===== src/rtl/nand_page_read_out.sv =====
// NAND page read-out: waits out tR on R/B#, strobes RE# once per byte and hands each
// captured byte to a one-entry valid/ready output register.
module nand_page_read_out #(
    parameter int unsigned PAGE_BYTES  = 2048,
    parameter int unsigned RE_LOW_CYC  = 2,
    parameter int unsigned RE_HIGH_CYC = 1,
    parameter int unsigned TWB_CYC     = 4,
    parameter int unsigned TIMEOUT_CYC = 65535
) (
    input  logic                              clk,
    input  logic                              reset,
    input  logic                              start,
    input  logic                              rb_n,
    input  logic [7:0]                        IOin,
    output logic                              CEx,
    output logic                              REx,
    output logic [7:0]                        data_out,
    output logic                              data_valid,
    input  logic                              data_ready,
    output logic [$clog2(PAGE_BYTES+1)-1:0]   byte_cnt,
    output logic                              busy,
    output logic                              done,
    output logic                              error
);

    localparam int unsigned BCW = $clog2(PAGE_BYTES + 1);

    localparam logic [15:0]    TWB_LAST  = 16'(TWB_CYC - 1);
    localparam logic [15:0]    TO_LAST   = 16'(TIMEOUT_CYC - 1);
    localparam logic [15:0]    RL_LAST   = 16'(RE_LOW_CYC - 1);
    localparam logic [15:0]    RH_LAST   = 16'(RE_HIGH_CYC - 1);
    localparam logic [BCW-1:0] PAGE_FULL = BCW'(PAGE_BYTES);

    typedef enum logic [2:0] {
        StIdle, StWaitBusy, StWaitReady, StReLow, StReHigh, StStall, StDrain, StDone
    } state_e;

    state_e         state_q, state_d;
    logic [15:0]    cnt_q, cnt_d;
    logic           rb_meta_q, rb_sync_q;
    logic           cex_q, rex_q, busy_q, done_q, error_q;
    logic [7:0]     data_out_q;
    logic           data_valid_q;
    logic [BCW-1:0] byte_cnt_q;

    logic accept, capture, start_acc, set_err, ce_off_d;

    assign accept = data_valid_q & data_ready;

    always_comb begin
        state_d   = state_q;
        cnt_d     = cnt_q;
        capture   = 1'b0;
        start_acc = 1'b0;
        set_err   = 1'b0;
        unique case (state_q)
            StIdle: begin
                if (start) begin
                    state_d   = StWaitBusy;
                    cnt_d     = '0;
                    start_acc = 1'b1;
                end
            end
            StWaitBusy: begin
                // Not seeing R/B# fall within tWB means the page was already cached.
                if (!rb_sync_q || cnt_q == TWB_LAST) begin
                    state_d = StWaitReady;
                    cnt_d   = '0;
                end else begin
                    cnt_d = cnt_q + 16'd1;
                end
            end
            StWaitReady: begin
                if (rb_sync_q) begin
                    state_d = StReLow;
                    cnt_d   = '0;
                end else if (cnt_q == TO_LAST) begin
                    state_d = StIdle;
                    set_err = 1'b1;
                end else begin
                    cnt_d = cnt_q + 16'd1;
                end
            end
            StReLow: begin
                if (cnt_q == RL_LAST) begin
                    capture = 1'b1;
                    state_d = StReHigh;
                    cnt_d   = '0;
                end else begin
                    cnt_d = cnt_q + 16'd1;
                end
            end
            StReHigh: begin
                if (cnt_q == RH_LAST) begin
                    cnt_d = '0;
                    if (byte_cnt_q == PAGE_FULL) begin
                        state_d = StDrain;
                    end else if (data_valid_q && !data_ready) begin
                        state_d = StStall;
                    end else begin
                        state_d = StReLow;
                    end
                end else begin
                    cnt_d = cnt_q + 16'd1;
                end
            end
            StStall: begin
                if (accept) state_d = StReLow;
            end
            StDrain: begin
                if (!data_valid_q || data_ready) state_d = StDone;
            end
            StDone: state_d = StIdle;
            default: state_d = StIdle;
        endcase
        ce_off_d = (state_d == StIdle) || (state_d == StDone);
    end

    // Strobes and status come straight from flops so the flash pins never glitch.
    always_ff @(posedge clk or posedge reset) begin
        if (reset) begin
            state_q      <= StIdle;
            cnt_q        <= '0;
            rb_meta_q    <= 1'b1;
            rb_sync_q    <= 1'b1;
            cex_q        <= 1'b1;
            rex_q        <= 1'b1;
            busy_q       <= 1'b0;
            done_q       <= 1'b0;
            error_q      <= 1'b0;
            data_out_q   <= '0;
            data_valid_q <= 1'b0;
            byte_cnt_q   <= '0;
        end else begin
            state_q   <= state_d;
            cnt_q     <= cnt_d;
            rb_meta_q <= rb_n;
            rb_sync_q <= rb_meta_q;
            cex_q     <= ce_off_d;
            rex_q     <= (state_d != StReLow);
            busy_q    <= !ce_off_d;
            done_q    <= (state_d == StDone);
            if (capture) begin
                data_out_q   <= IOin;
                data_valid_q <= 1'b1;
                byte_cnt_q   <= byte_cnt_q + BCW'(1);
            end else if (accept) begin
                data_valid_q <= 1'b0;
            end
            if (start_acc) begin
                byte_cnt_q <= '0;
                error_q    <= 1'b0;
            end else if (set_err) begin
                error_q <= 1'b1;
            end
        end
    end

    assign CEx        = cex_q;
    assign REx        = rex_q;
    assign busy       = busy_q;
    assign done       = done_q;
    assign error      = error_q;
    assign data_out   = data_out_q;
    assign data_valid = data_valid_q;
    assign byte_cnt   = byte_cnt_q;

endmodule


===== config.mk =====
export PLATFORM = ihp-sg13g2
export DESIGN_NAME = nand_page_read_out
export DESIGN_NICKNAME = d
export VERILOG_FILES = /design/src/rtl/nand_page_read_out.sv
export SDC_FILE = /design/constraint.sdc
export NUM_CORES = 1
export LEC_CHECK = 0
export ABC_AREA = 1
export BUFFER_PORTS_ARGS = -buffer_cell sg13g2_buf_2
export CAP_MARGIN = 30
export CORE_ASPECT_RATIO = 0.75
export CORE_MARGIN = 24
export CORE_UTILIZATION = 35
export DETAILED_ROUTE_END_ITERATION = 16
export PLACE_DENSITY_LB_ADDON = 0.2
export SKIP_LAST_GASP = 1
export SYNTH_ARGS = -nofsm -noshare
export SYNTH_HDL_FRONTEND = slang
export SYNTH_SLANG_ARGS = --single-unit

===== constraint.sdc =====
create_clock -name clk -period 1.1 [get_ports clk]
set_input_delay 0.11 -clock clk [delete_from_list [all_inputs] [get_ports clk]]
set_output_delay 0.11 -clock clk [all_outputs]
set_load 0.005 [all_outputs]

==> results.md, run 1 <==
* Wire length on Metal2 at 5170 um
* Worst stage delay on the critical path at approximately 200 ps
* Synth Net Count at 329
* TAP cells at 0
* Most numerous cell in the Yosys netlist: nor2_1
* Worst slew pin tran at about 240 ps
* Worst setup EP type: register
* Clock transition at path regs at 50 ps
* Gr usage total at under 10%
* Critical Path RT at 1230 ps
* Max-fanout violation count at 0
* Worst clock skew at 7.25 ps
* Reg area at 0.00233 sq mm
* Fillers at 751
* Tcrit/Tclk final at 108%
* Fmax at 0.841 GHz
* Highest Signal Layer: Metal4
* Top Family by Delay on Critical Path: simple AND/OR/NAND/NOR gates
* Detail Placement HPWL at ~7500 um
* Clk Latency, worst-skew pair at ~240 ps
* Layout Utilization at roughly 52%
* Setup violators final at 38
* Clk pwr share at 10.9%
* H-Tree Level Count at 3
* Max cap viols at 0
* Sequential power share at 47.5%
* Main synth FF type: dfrbpq_1
* Number of global-route vias before repair at 2731
* Die Wd at 182 um
* Die ar. at 0.0269 sq mm
* DRT Pass-1 Iters at 4
* Top cells by count, synth: nor2_1, nand2_1, dfrbpq_1, inv_1, nand3_1
* Mapped Avg Cell Area at 14.8 sq um
* Final Hold Vio Count at 0
* Max Slew Vio Count at 0
* Main area contributors after synthesis: dfrbpq_1, nor2_1, nand2_1
* Setup WS post-layout at -89.1 ps
* Largest net degree at the start of global routing at 9
* CTS Root Cell: buf_4
* Initial DRC count at 93
* # nets final at 508
* Initial Util at 37.1%
* Area of the multi-input gates at roughly 0.0023 sq mm
* CTS tree: done
* First-pass GRT wire length at 15800 um
* Area grow syn2layout at 40.3%
* Core ar. at between 0.01 and 0.015 sq mm
* Mapped Area at 0.00468 sq mm
* GRT overflow at 0
* Crit path DAT at approximately 1300 ps
* Pwr Density at 943 mW/mm^2
* Clk buf depth at 2
* Net Sw Frac at 28.2%
* Post-synthesis sequential area ratio at between 40% and 50%
* Routed vias/inst at 5.12
* Die height at roughly 150 um
* Final GP Congestion at 0.478
* Net Sw Power at between 1.5 and 2 mW
* Peak supply drop at between 15000 and 20000 uV
* Leak Pwr at 411 nW
* # rows at 25
* Vias at 2527
* Comb power frac at 41.6%
* IO Port Bufs at 38
* WL Metal3 at 4600 um
* WL/cell at ~20 um
* Internal power at 4.45 mW
* Routed Metal4 length at 154 um
* Critical path, cell by cell: nor2_1 -> nor2b_2 -> nand3_1 -> nor3_2 -> buf_2 -> and3_1 -> buf_2 -> nor3_2
* Fin area at around 0.0066 sq mm
* Critical path type: reg -> reg
* CTS sink cnt at 47
* Ports at 39
* Setup crit start kind: register
* Final wirelength at 9920 um
* Unrepaired setup endpoints after global routing: true
* Final ANT Viol Nets at 0
* Cell taking the most area after synthesis: dfrbpq_1
* Diode count at 0
* Share of the synthesized area in the top cell type at 49.2%
* Layout cell share with drive strength beyond 1 at a little over a third
* Dpl cell area at 0.00584 sq mm
* Failing checks: setup timing
* Synth Instances at 316
* Synth warnings at 1
* Hold crit path type: in -> reg
* Maximum fanout along the worst path at 4
* Unique masters post-synth at 27
* Crit path buf inv count at 2
* CP max stage cell: dfrbpq_1
* Fin crit period at around 1200 ps
* Worst slew margin at 90.3%
* Status: finished with violations
* Num CTS Buffers at 9
* Synthesized flop and latch total at 47
* Drt drc at 0
* Antenna violations before repair at 0
[worst register-to-register path: stages, from the launching register on]
cell      delay (ps)
dfrbpq_1         200
nor2_1            70
nor2b_2          150
nand3_1          160
nor3_2           110
buf_2            140
and3_1           150
buf_2             90
nor3_2            30
[metrics by stage]
stage | hold slack [ps] | worst slack [ps] | std cells | power (mW) | TNS [ps]
finish | 64.4 | -89.1 | 494 | 6.20 | -1860
global route | 30.3 | -183 | 494 | 6.59 | -5230
CTS | 45.4 | -94.5 | 482 | 5.96 | -2480
detailed placement | 187 | -175 | 455 | 5.08 | -4330
global placement | 188 | -157 | 455 | 5.05 | -3720
floorplan | 161 | 1.60 | 316 | 4.11 | 0
[layout make-up]
| class | count | share of cell area, % |
|---|---|---|
| Multi-Input combinational cell | 226 | 35.2 |
| Clock buffer | 9 | 1.99 |
| Sequential cell | 47 | 35.5 |
| Clock inverter | 1 | 0.0829 |
| Inverter | 39 | 3.56 |
| Timing Repair Buffer | 172 | 23.7 |
[kinds of logic (layout without fill, tap and decap cells)]
family                    Yosys count  after routing  synth area share [%]
and+or+nand+nor                   194            194                  36.5
AOI/OAI and AO/OA                  21             21                  4.19
buffers and inverters              43            221                  6.09
DFF                                47             47                  49.2
xor gates and xnor gates            3              3                 0.930
muxes                               8              8                  3.10
[cell usage in the layout (no fill, tap or decap), types with 2 or more instances in the layout]
| cell | netlist | final |
|---|---|---|
| buf_1 | 1 | 104 |
| buf_2 | 1 | 55 |
| nand2_1 | 50 | 38 |
| nor2_1 | 55 | 36 |
| inv_1 | 36 | 32 |
| dfrbpq_1 | 47 | 31 |
| nor2_2 | 6 | 25 |
| nor3_2 | 11 | 22 |
| nand2_2 | 5 | 17 |
| nand3_1 | 17 | 17 |
| dfrbpq_2 | 0 | 16 |
| a21oi_1 | 14 | 12 |
| nor2b_1 | 15 | 11 |
| buf_4 | 0 | 11 |
| buf_8 | 2 | 9 |
| nor2b_2 | 4 | 8 |
| mux2_1 | 8 | 8 |
| inv_2 | 2 | 6 |
| o21ai_1 | 6 | 6 |
| nor3_1 | 16 | 5 |
| nand4_1 | 5 | 5 |
| nand2b_1 | 4 | 4 |
| a21oi_2 | 1 | 3 |
| nand3b_1 | 3 | 3 |
| xnor2_1 | 3 | 3 |
| inv_4 | 1 | 2 |
[sequential cells by signal, indices dropped and copies added, names as in the netlist, 3 cells and up]
signal    count
cnt_q        16
byte_cnt     12
state_q       3
data_out      8
[layer usage]
| metal | vias to the layer above | GRT usage (%) |
|---|---|---|
| Metal1 | 1405 | - |
| Metal2 | 1094 | 11.6 |
| Metal3 | 28 | 8.86 |
| Metal4 | 0 | 0.202 |
| Metal5 | - | 0 |
[path summary, 6_finish.rpt]
path	slack [ps]	from	depth (start not counted)	to
worst max register to register	-90	cnt_q[6]$_DFFE_PP0P_	8	byte_cnt[4]$_DFFE_PP0P_
min in group asynchronous	100	reset	2	byte_cnt[2]$_DFFE_PP0P_
worst min register to register	200	rb_meta_q$_DFF_PP1_	0	rb_sync_q$_DFF_PP1_
max in group asynchronous	630	reset	4	cnt_q[2]$_DFFE_PP0P_
worst min-delay path	60	IOin[2]	2	data_out[2]$_DFFE_PP0P_
worst max-delay path	-90	cnt_q[6]$_DFFE_PP0P_	8	byte_cnt[4]$_DFFE_PP0P_
[what timing repair did]
item / CTS / global route
resized for setup: 42 / 48
endpoints found under the setup margin: 43 / 43
pin swaps: 18 / 32
setup buffers: 16 / 18
endpoints found under the hold margin: 1 / 0
hold buffers: 1 / 0
[power by group through the flow]
stage / logic [mW] / registers [mW] / clock network (mW)
floorplan: 1.17 / 2.94 / 0
global placement: 2.11 / 2.94 / 0
detailed placement: 2.13 / 2.95 / 0
CTS: 2.32 / 2.94 / 0.706
global route: 2.84 / 2.97 / 0.772
finish: 2.58 / 2.94 / 0.674
(Power assumes the default switching activity.)
==> run 2, diff against run 1 <==
CORE_UTILIZATION = 52   (was 35)
SKIP_LAST_GASP = unset   (was 1)
==> results.md, run 2 (synthesis gave the netlist of run 1 again) <==
* Status: finished with violations
* Failing checks: setup timing
* Fillers at 377 (-50%)
* Final wirelength at 10500 um (+5.8%)
* Final GP Congestion at 0.493 (+3.2%)
* Crit path DAT at 1420 ps (+100 ps)
* Max FFs per register at 16 (unchanged)
* Initial DRC count at 143 (+54%)
* Clock transition at path regs at 50 ps (about the same)
* Max Slew Vio Count at 0 (unchanged)
* Tcrit/Tclk final at 117% (+8.7 points)
* Pwr Density at 946 mW/mm^2 (+0.35%)
* GRT overflow at 0 (unchanged)
* First-pass GRT wire length at 15900 um (+0.55%)
* Reg2Reg Launch Point: cnt_q[12]$_DFFE_PP0P_
* Setup TNS at -6110 ps (-4250 ps)
* IO Port Bufs at 38 (unchanged)
* Hold crit path type: in -> reg
* Leak Pwr at 185 nW (-55%)
* R2r setup slk at -190 ps (-100 ps)
* Fin crit period at 1290 ps (+96.1 ps)
* Setup violators final at 43 (+13%)
* Diode count at 0 (unchanged)
* Vias at 2634 (+4.2%)
* Max-fanout violation count at 0 (unchanged)
* # rows at 21 (-16%)
* TAP cells at 0 (unchanged)
* Clk buf depth at 2 (unchanged)
* Unrepaired setup endpoints after global routing: true
* Clk Latency, worst-skew pair at 240 ps (about the same)
* WL/cell at 21.5 um (+7.1%)
* Worst-case reg-to-reg path depth at 14 (+6)
* Most common cell after layout, fill and taps aside: buf_1
* Fmax at 0.778 GHz (-7.5%)
* Crit. Startpoint: cnt_q[12]$_DFFE_PP0P_
* Peak supply drop at 16000 uV (+5.4%)
* Core ar. at 0.00869 sq mm (-31%)
* Detail Placement HPWL at 7670 um (+1.8%)
* Worst reg2reg endpoint: CEx$_DFF_PP1_
* Setup crit start kind: register
* Number of global-route vias before repair at 2608 (-4.5%)
* Critical Path RT at 1230 ps (about the same)
* Final ANT Viol Nets at 0 (unchanged)
* Critical path type: reg -> reg
* Initial Util at 53.9% (+17 points)
* Hold_ws at 57.7 ps (-6.79 ps)
* Worst slew margin at 92.2% (+1.9 points)
* Die height at 130 um (-12%)
* Die Wd at 158 um (-13%)
* HP Start: IOin[4]
* Reg with most FFs: cnt_q
* Drt drc at 0 (unchanged)
* Worst clock skew at 6.45 ps (-0.797 ps)
* CTS Root Cell: buf_4
* Gr usage total at 6.85% (+1.8 points)
* Setup WS post-layout at -185 ps (-96.1 ps)
* Max cap viols at 0 (unchanged)
* # nets final at 502 (-1.2%)
* Ports at 39 (unchanged)
* Area of the multi-input gates at 0.00234 sq mm (+1.3%)
* Area grow syn2layout at 38.3%
* Routed vias/inst at 5.40 (+5.5%)
* Worst setup EP type: register
* Reg area at 0.00234 sq mm (+0.16%)
* Layout Utilization at 74.5% (+22 points)
* CTS sink cnt at 47 (unchanged)
* Maximum fanout along the worst path at 4 (unchanged)
* Critical Path Sink: CEx$_DFF_PP1_
* CTS tree: done
* Num CTS Buffers at 9 (unchanged)
* Antenna violations before repair at 0 (unchanged)
* Commonest non-fill, non-tap cells in the layout: buf_1, buf_2, nor2_1
* Worst slew pin tran at 195 ps (-48.3 ps)
* H-Tree Level Count at 3 (unchanged)
* Dpl ws at -177 ps (-2.29 ps)
* Largest net degree at the start of global routing at 9 (unchanged)
* DRT Pass-1 Iters at 4 (unchanged)
* Final Hold Vio Count at 0 (unchanged)
* Die ar. at 0.0205 sq mm (-24%)
* Power, Total at 6.12 mW (-1.1%)
* Layout cell share with drive strength beyond 1 at 36.9% (+1.5 points)
[run 2: timing repair]
item	in CTS	in global routing
resized for setup	69	27
setup buffers	17	15
setup endpoints to repair	43	44
endpoints found under the hold margin	1	0
hold buffers	1	0
pin swaps	26	35
[run 2: stage by stage]
| stage | cells | area [sq um] |
|---|---|---|
| after global routing | 488 | 6470 |
| after CTS | 475 | 6280 |
| final | 488 | 6470 |
| after detailed placement | 450 | 5760 |
| after floorplan | 316 | 4680 |
| after global placement | 450 | 5760 |
[run 2: power breakdown]
part / internal (mW) / total (mW) / switching [mW]
clock: 0.303 / 0.675 / 0.372
combinational: 1.22 / 2.49 / 1.28
sequential: 2.81 / 2.96 / 0.145
[run 2: worst min-delay path by stage]
stage / depth (start not counted) / slack [ps] / endpoint
after floorplan: 1 / 160 / rb_meta_q$_DFF_PP1_
after global placement: 0 / 190 / rb_sync_q$_DFF_PP1_
after detailed placement: 0 / 180 / rb_sync_q$_DFF_PP1_
after CTS: 2 / 50 / data_out[6]$_DFFE_PP0P_
after global routing: 2 / 40 / data_out[2]$_DFFE_PP0P_
final: 2 / 60 / data_out[4]$_DFFE_PP0P_
[run 2: worst max-delay path, stage by stage, from the launching register on]
cell,delay [ps]
dfrbpq_2,200
nor2_2,80
nand2_2,80
nor2_2,100
buf_1,100
nand2_2,60
nor2b_2,90
buf_1,100
nor2_2,40
inv_2,50
nand2_2,60
nor2_2,80
nand2_2,60
nor2b_2,60
nor2b_1,30
[run 2: layout make-up]
cell class	instances	area share (%)
clock buffers	9	2.02
clock inverters	1	0.0841
inverters	39	3.64
multi-input cells	226	36.2
flip-flops and latches	47	36.1
repair buffers	166	22.0
[run 2: layer usage]
metal	track usage [%]	part of all wire [%]	wire [um]	vias up
Metal1	-	-	-	1400
Metal2	17.2	54	5630	1167
Metal3	10.8	43	4530	67
Metal4	0	3.2	340	0
Metal5	0	0	0	-
==> run 3, diff against run 2 <==
ABC_AREA = unset   (was 1)
CORE_UTILIZATION = 51   (was 52)
RECOVER_POWER = 50   (was unset)
==> results.md, run 3 <==
* Status: finished with violations
* Failing checks: setup timing
* Worst slew margin at 91.1% (-1.1 points)
* R2r setup slk at -180 ps (about the same)
* Layout cell share with drive strength beyond 1 at 28.6% (-8.3 points)
* Area grow syn2layout at 33.6%
* Worst reg2reg endpoint: CEx$_DFF_PP1_
* Max cap viols at 0 (unchanged)
* Fmax at 0.781 GHz (+0.38%)
* Critical Path RT at 1210 ps (-20 ps)
* Hold crit path type: in -> reg
* Main area contributors after synthesis: dfrbpq_1, nor2_1, xnor2_1
* Num CTS Buffers at 9 (unchanged)
* Synth Instances at 250 (-21%)
* Worst clock skew at 8.55 ps (+2.10 ps)
* Die ar. at 0.0198 sq mm (-3.2%)
* Largest net degree at the start of global routing at 9 (unchanged)
* Post-synthesis sequential area ratio at 52.7% (+3.5 points)
* WL Metal3 at 4020 um (-11%)
* Setup violators final at 43 (unchanged)
* Dpl ws at -190 ps (-13.2 ps)
* Most common cell after layout, fill and taps aside: buf_1
* Initial Util at 54.2% (+0.35 points)
* Fin area at 0.00584 sq mm (-9.8%)
* Synth warnings at 1 (unchanged)
* Worst stage delay on the critical path at 210 ps (about the same)
* Die Wd at 155 um (-1.7%)
* CTS Root Cell: buf_4
* Reg with most FFs: cnt_q
* Synth Net Count at 263 (-20%)
* Vias at 2132 (-19%)
* DRT Pass-1 Iters at 4 (unchanged)
* Most numerous cell in the Yosys netlist: dfrbpq_1
* Cell Count, Final, Fillers Out at 392 (-20%)
* Highest Signal Layer: Metal4
* GRT overflow at 0 (unchanged)
* Critical path, cell by cell: nor4_2 -> buf_2 -> and3_1 -> a21oi_2 -> a221oi_1 -> nor2b_2 -> a21oi_1
* Max Slew Vio Count at 0 (unchanged)
* Worst slew pin tran at 222 ps (+27.4 ps)
* Reg2Reg Launch Point: cnt_q[5]$_DFFE_PP0P_
* Detail Placement HPWL at 6620 um (-14%)
* Clock transition at path regs at 50 ps (about the same)
* Routed vias/inst at 5.44 (+0.76%)
* Unique masters post-synth at 28 (+3.7%)
* Hold_ws at 62.5 ps (+4.85 ps)
* Main synth FF type: dfrbpq_1
* CTS sink cnt at 47 (unchanged)
* Routed Metal4 length at 219 um (-36%)
* First-pass GRT wire length at 13400 um (-16%)
* Pwr Density at 998 mW/mm^2 (+5.4%)
* Crit path DAT at 1390 ps (-30 ps)
* Clk Latency, worst-skew pair at 240 ps (about the same)
* Synthesized flop and latch total at 47 (unchanged)
* Max-fanout violation count at 0 (unchanged)
* Peak supply drop at 20000 uV (+25%)
* WL/cell at 21.8 um (+1.4%)
* Dpl cells at 361 (-20%)
* Ports at 39 (unchanged)
* Final ANT Viol Nets at 0 (unchanged)
* CP max stage cell: a221oi_1
* Initial DRC count at 76 (-47%)
* Critical Path Sink: CEx$_DFF_PP1_
* Power, Total at 5.82 mW (-4.9%)
* Setup crit start kind: register
* Number of global-route vias before repair at 2232 (-14%)
* # nets final at 400 (-20%)
* Setup WS post-layout at -180 ps (+4.82 ps)
* Final GP Congestion at 0.519 (+5.2%)
* H-Tree Level Count at 3 (unchanged)
* CTS tree: done
* Top cells by count, synth: dfrbpq_1, nor2_1, xnor2_1, nand2_1, inv_1
* Die height at 128 um (-1.5%)
* TAP cells at 0 (unchanged)
* Mapped Area at 0.00437 sq mm (-6.7%)
* Gr usage total at 6.01% (-0.85 points)
* Tcrit/Tclk final at 116% (-0.44 points)
* Final wirelength at 8560 um (-19%)
* Cell taking the most area after synthesis: dfrbpq_1
* Mapped Avg Cell Area at 17.5 sq um (+18%)
* Unrepaired setup endpoints after global routing: true
* Critical path type: reg -> reg
* Crit. Startpoint: cnt_q[5]$_DFFE_PP0P_
* # rows at 20 (-4.8%)
* Diode count at 0 (unchanged)
* Fin crit period at 1280 ps (-4.82 ps)
* Dpl cell area at 0.00533 sq mm (-7.5%)
* Core ar. at 0.00806 sq mm (-7.3%)
* Share of the synthesized area in the top cell type at 52.7% (+3.5 points)
* Antenna violations before repair at 0 (unchanged)
* Max FFs per register at 16 (unchanged)
* Worst setup EP type: register
* Worst-case reg-to-reg path depth at 7 (-7)
* Drt drc at 0 (unchanged)
* Maximum fanout along the worst path at 4 (unchanged)
* Wire length on Metal2 at 4320 um (-23%)
* Final Hold Vio Count at 0 (unchanged)
* Leak Pwr at 173 nW (-6.3%)
* Clk buf depth at 2 (unchanged)
* IO Port Bufs at 38 (unchanged)
* Commonest non-fill, non-tap cells in the layout: buf_1, buf_2, dfrbpq_1
[run 3: changes by cell type in the layout (fill, tap and decap cells not counted), moves of 10 or more]
cell | before | now
buf_1 | 105 | 82
nand2_2 | 23 | 2
nor2_1 | 36 | 25
inv_1 | 31 | 14
xor2_1 | 0 | 10
xnor2_1 | 3 | 16
dfrbpq_1 | 29 | 40
nand2_1 | 32 | 13
dfrbpq_2 | 18 | 7
nor3_2 | 20 | 6
[run 3: worst min path at each step]
| stage | slack [ps] | cells past startpoint | to | start |
|---|---|---|---|---|
| detailed placement | 190 | 0 | rb_sync_q$_DFF_PP1_ | rb_meta_q$_DFF_PP1_ |
| finish | 60 | 2 | data_out[4]$_DFFE_PP0P_ | IOin[4] |
| global route | 40 | 2 | data_out[4]$_DFFE_PP0P_ | IOin[4] |
| CTS | 50 | 2 | data_out[0]$_DFFE_PP0P_ | IOin[0] |
| global placement | 190 | 0 | rb_sync_q$_DFF_PP1_ | rb_meta_q$_DFF_PP1_ |
| floorplan | 160 | 1 | rb_meta_q$_DFF_PP1_ | rb_n |
[run 3: layout make-up]
cell class                      count  area (sq um)
Clock buffer                       15           174
Clock inverter                      1          5.44
Fill cell                         383          2220
Inverter                           14          78.0
Multi-Input combinational cell    182          2070
Sequential cell                    47          2320
Timing Repair Buffer              133          1190
[run 3: where the power goes]
group / total (mW) / switching (mW) / internal [mW]
sequential: 3.00 / 0.155 / 2.85
combinational: 2.08 / 0.978 / 1.10
clock: 0.738 / 0.374 / 0.364
total: 5.82 / 1.51 / 4.32
[run 3: metrics by stage]
step,util (%),TNS [ps]
6_report,72.4,-5410
3_5_place_dp,66.2,-4310
4_1_cts,70.7,-4610
3_3_place_gp,66.2,-2870
5_1_grt,72.4,-9440
2_1_floorplan,-,-504
[run 3: worst max-delay path: cells and delay by family, from the launching register on]
kind / cells / cell delay, ps
flip-flops: 1 / 190
AO/OA/AOI/OAI: 3 / 350
buffers and inverters: 1 / 130
AND/OR/NAND/NOR: 3 / 490
[run 3: cells by family after synthesis]
group                  count (synthesis)  synth area share (%)
AND/OR/NAND/NOR                      126                  26.7
multiplexers                           9                  3.74
XOR/XNOR                              26                  8.64
buffers and inverters                 21                  3.20
AO/OA/AOI/OAI                         21                  5.02
flip-flops                            47                  52.7
[run 3: timing repair]
item	4_1_cts	5_1_grt
endpoints found under the hold margin	1	0
resized for setup	24	24
endpoints found under the setup margin	42	44
hold buffers	1	0
pin swaps	14	11
setup buffers	10	7
cloned	0	0
[run 3: metal layers]
layer	GRT usage (%)	up-vias
Metal5	0	-
Metal4	0	0
Metal3	10.3	37
Metal2	14.2	930
Metal1	-	1165
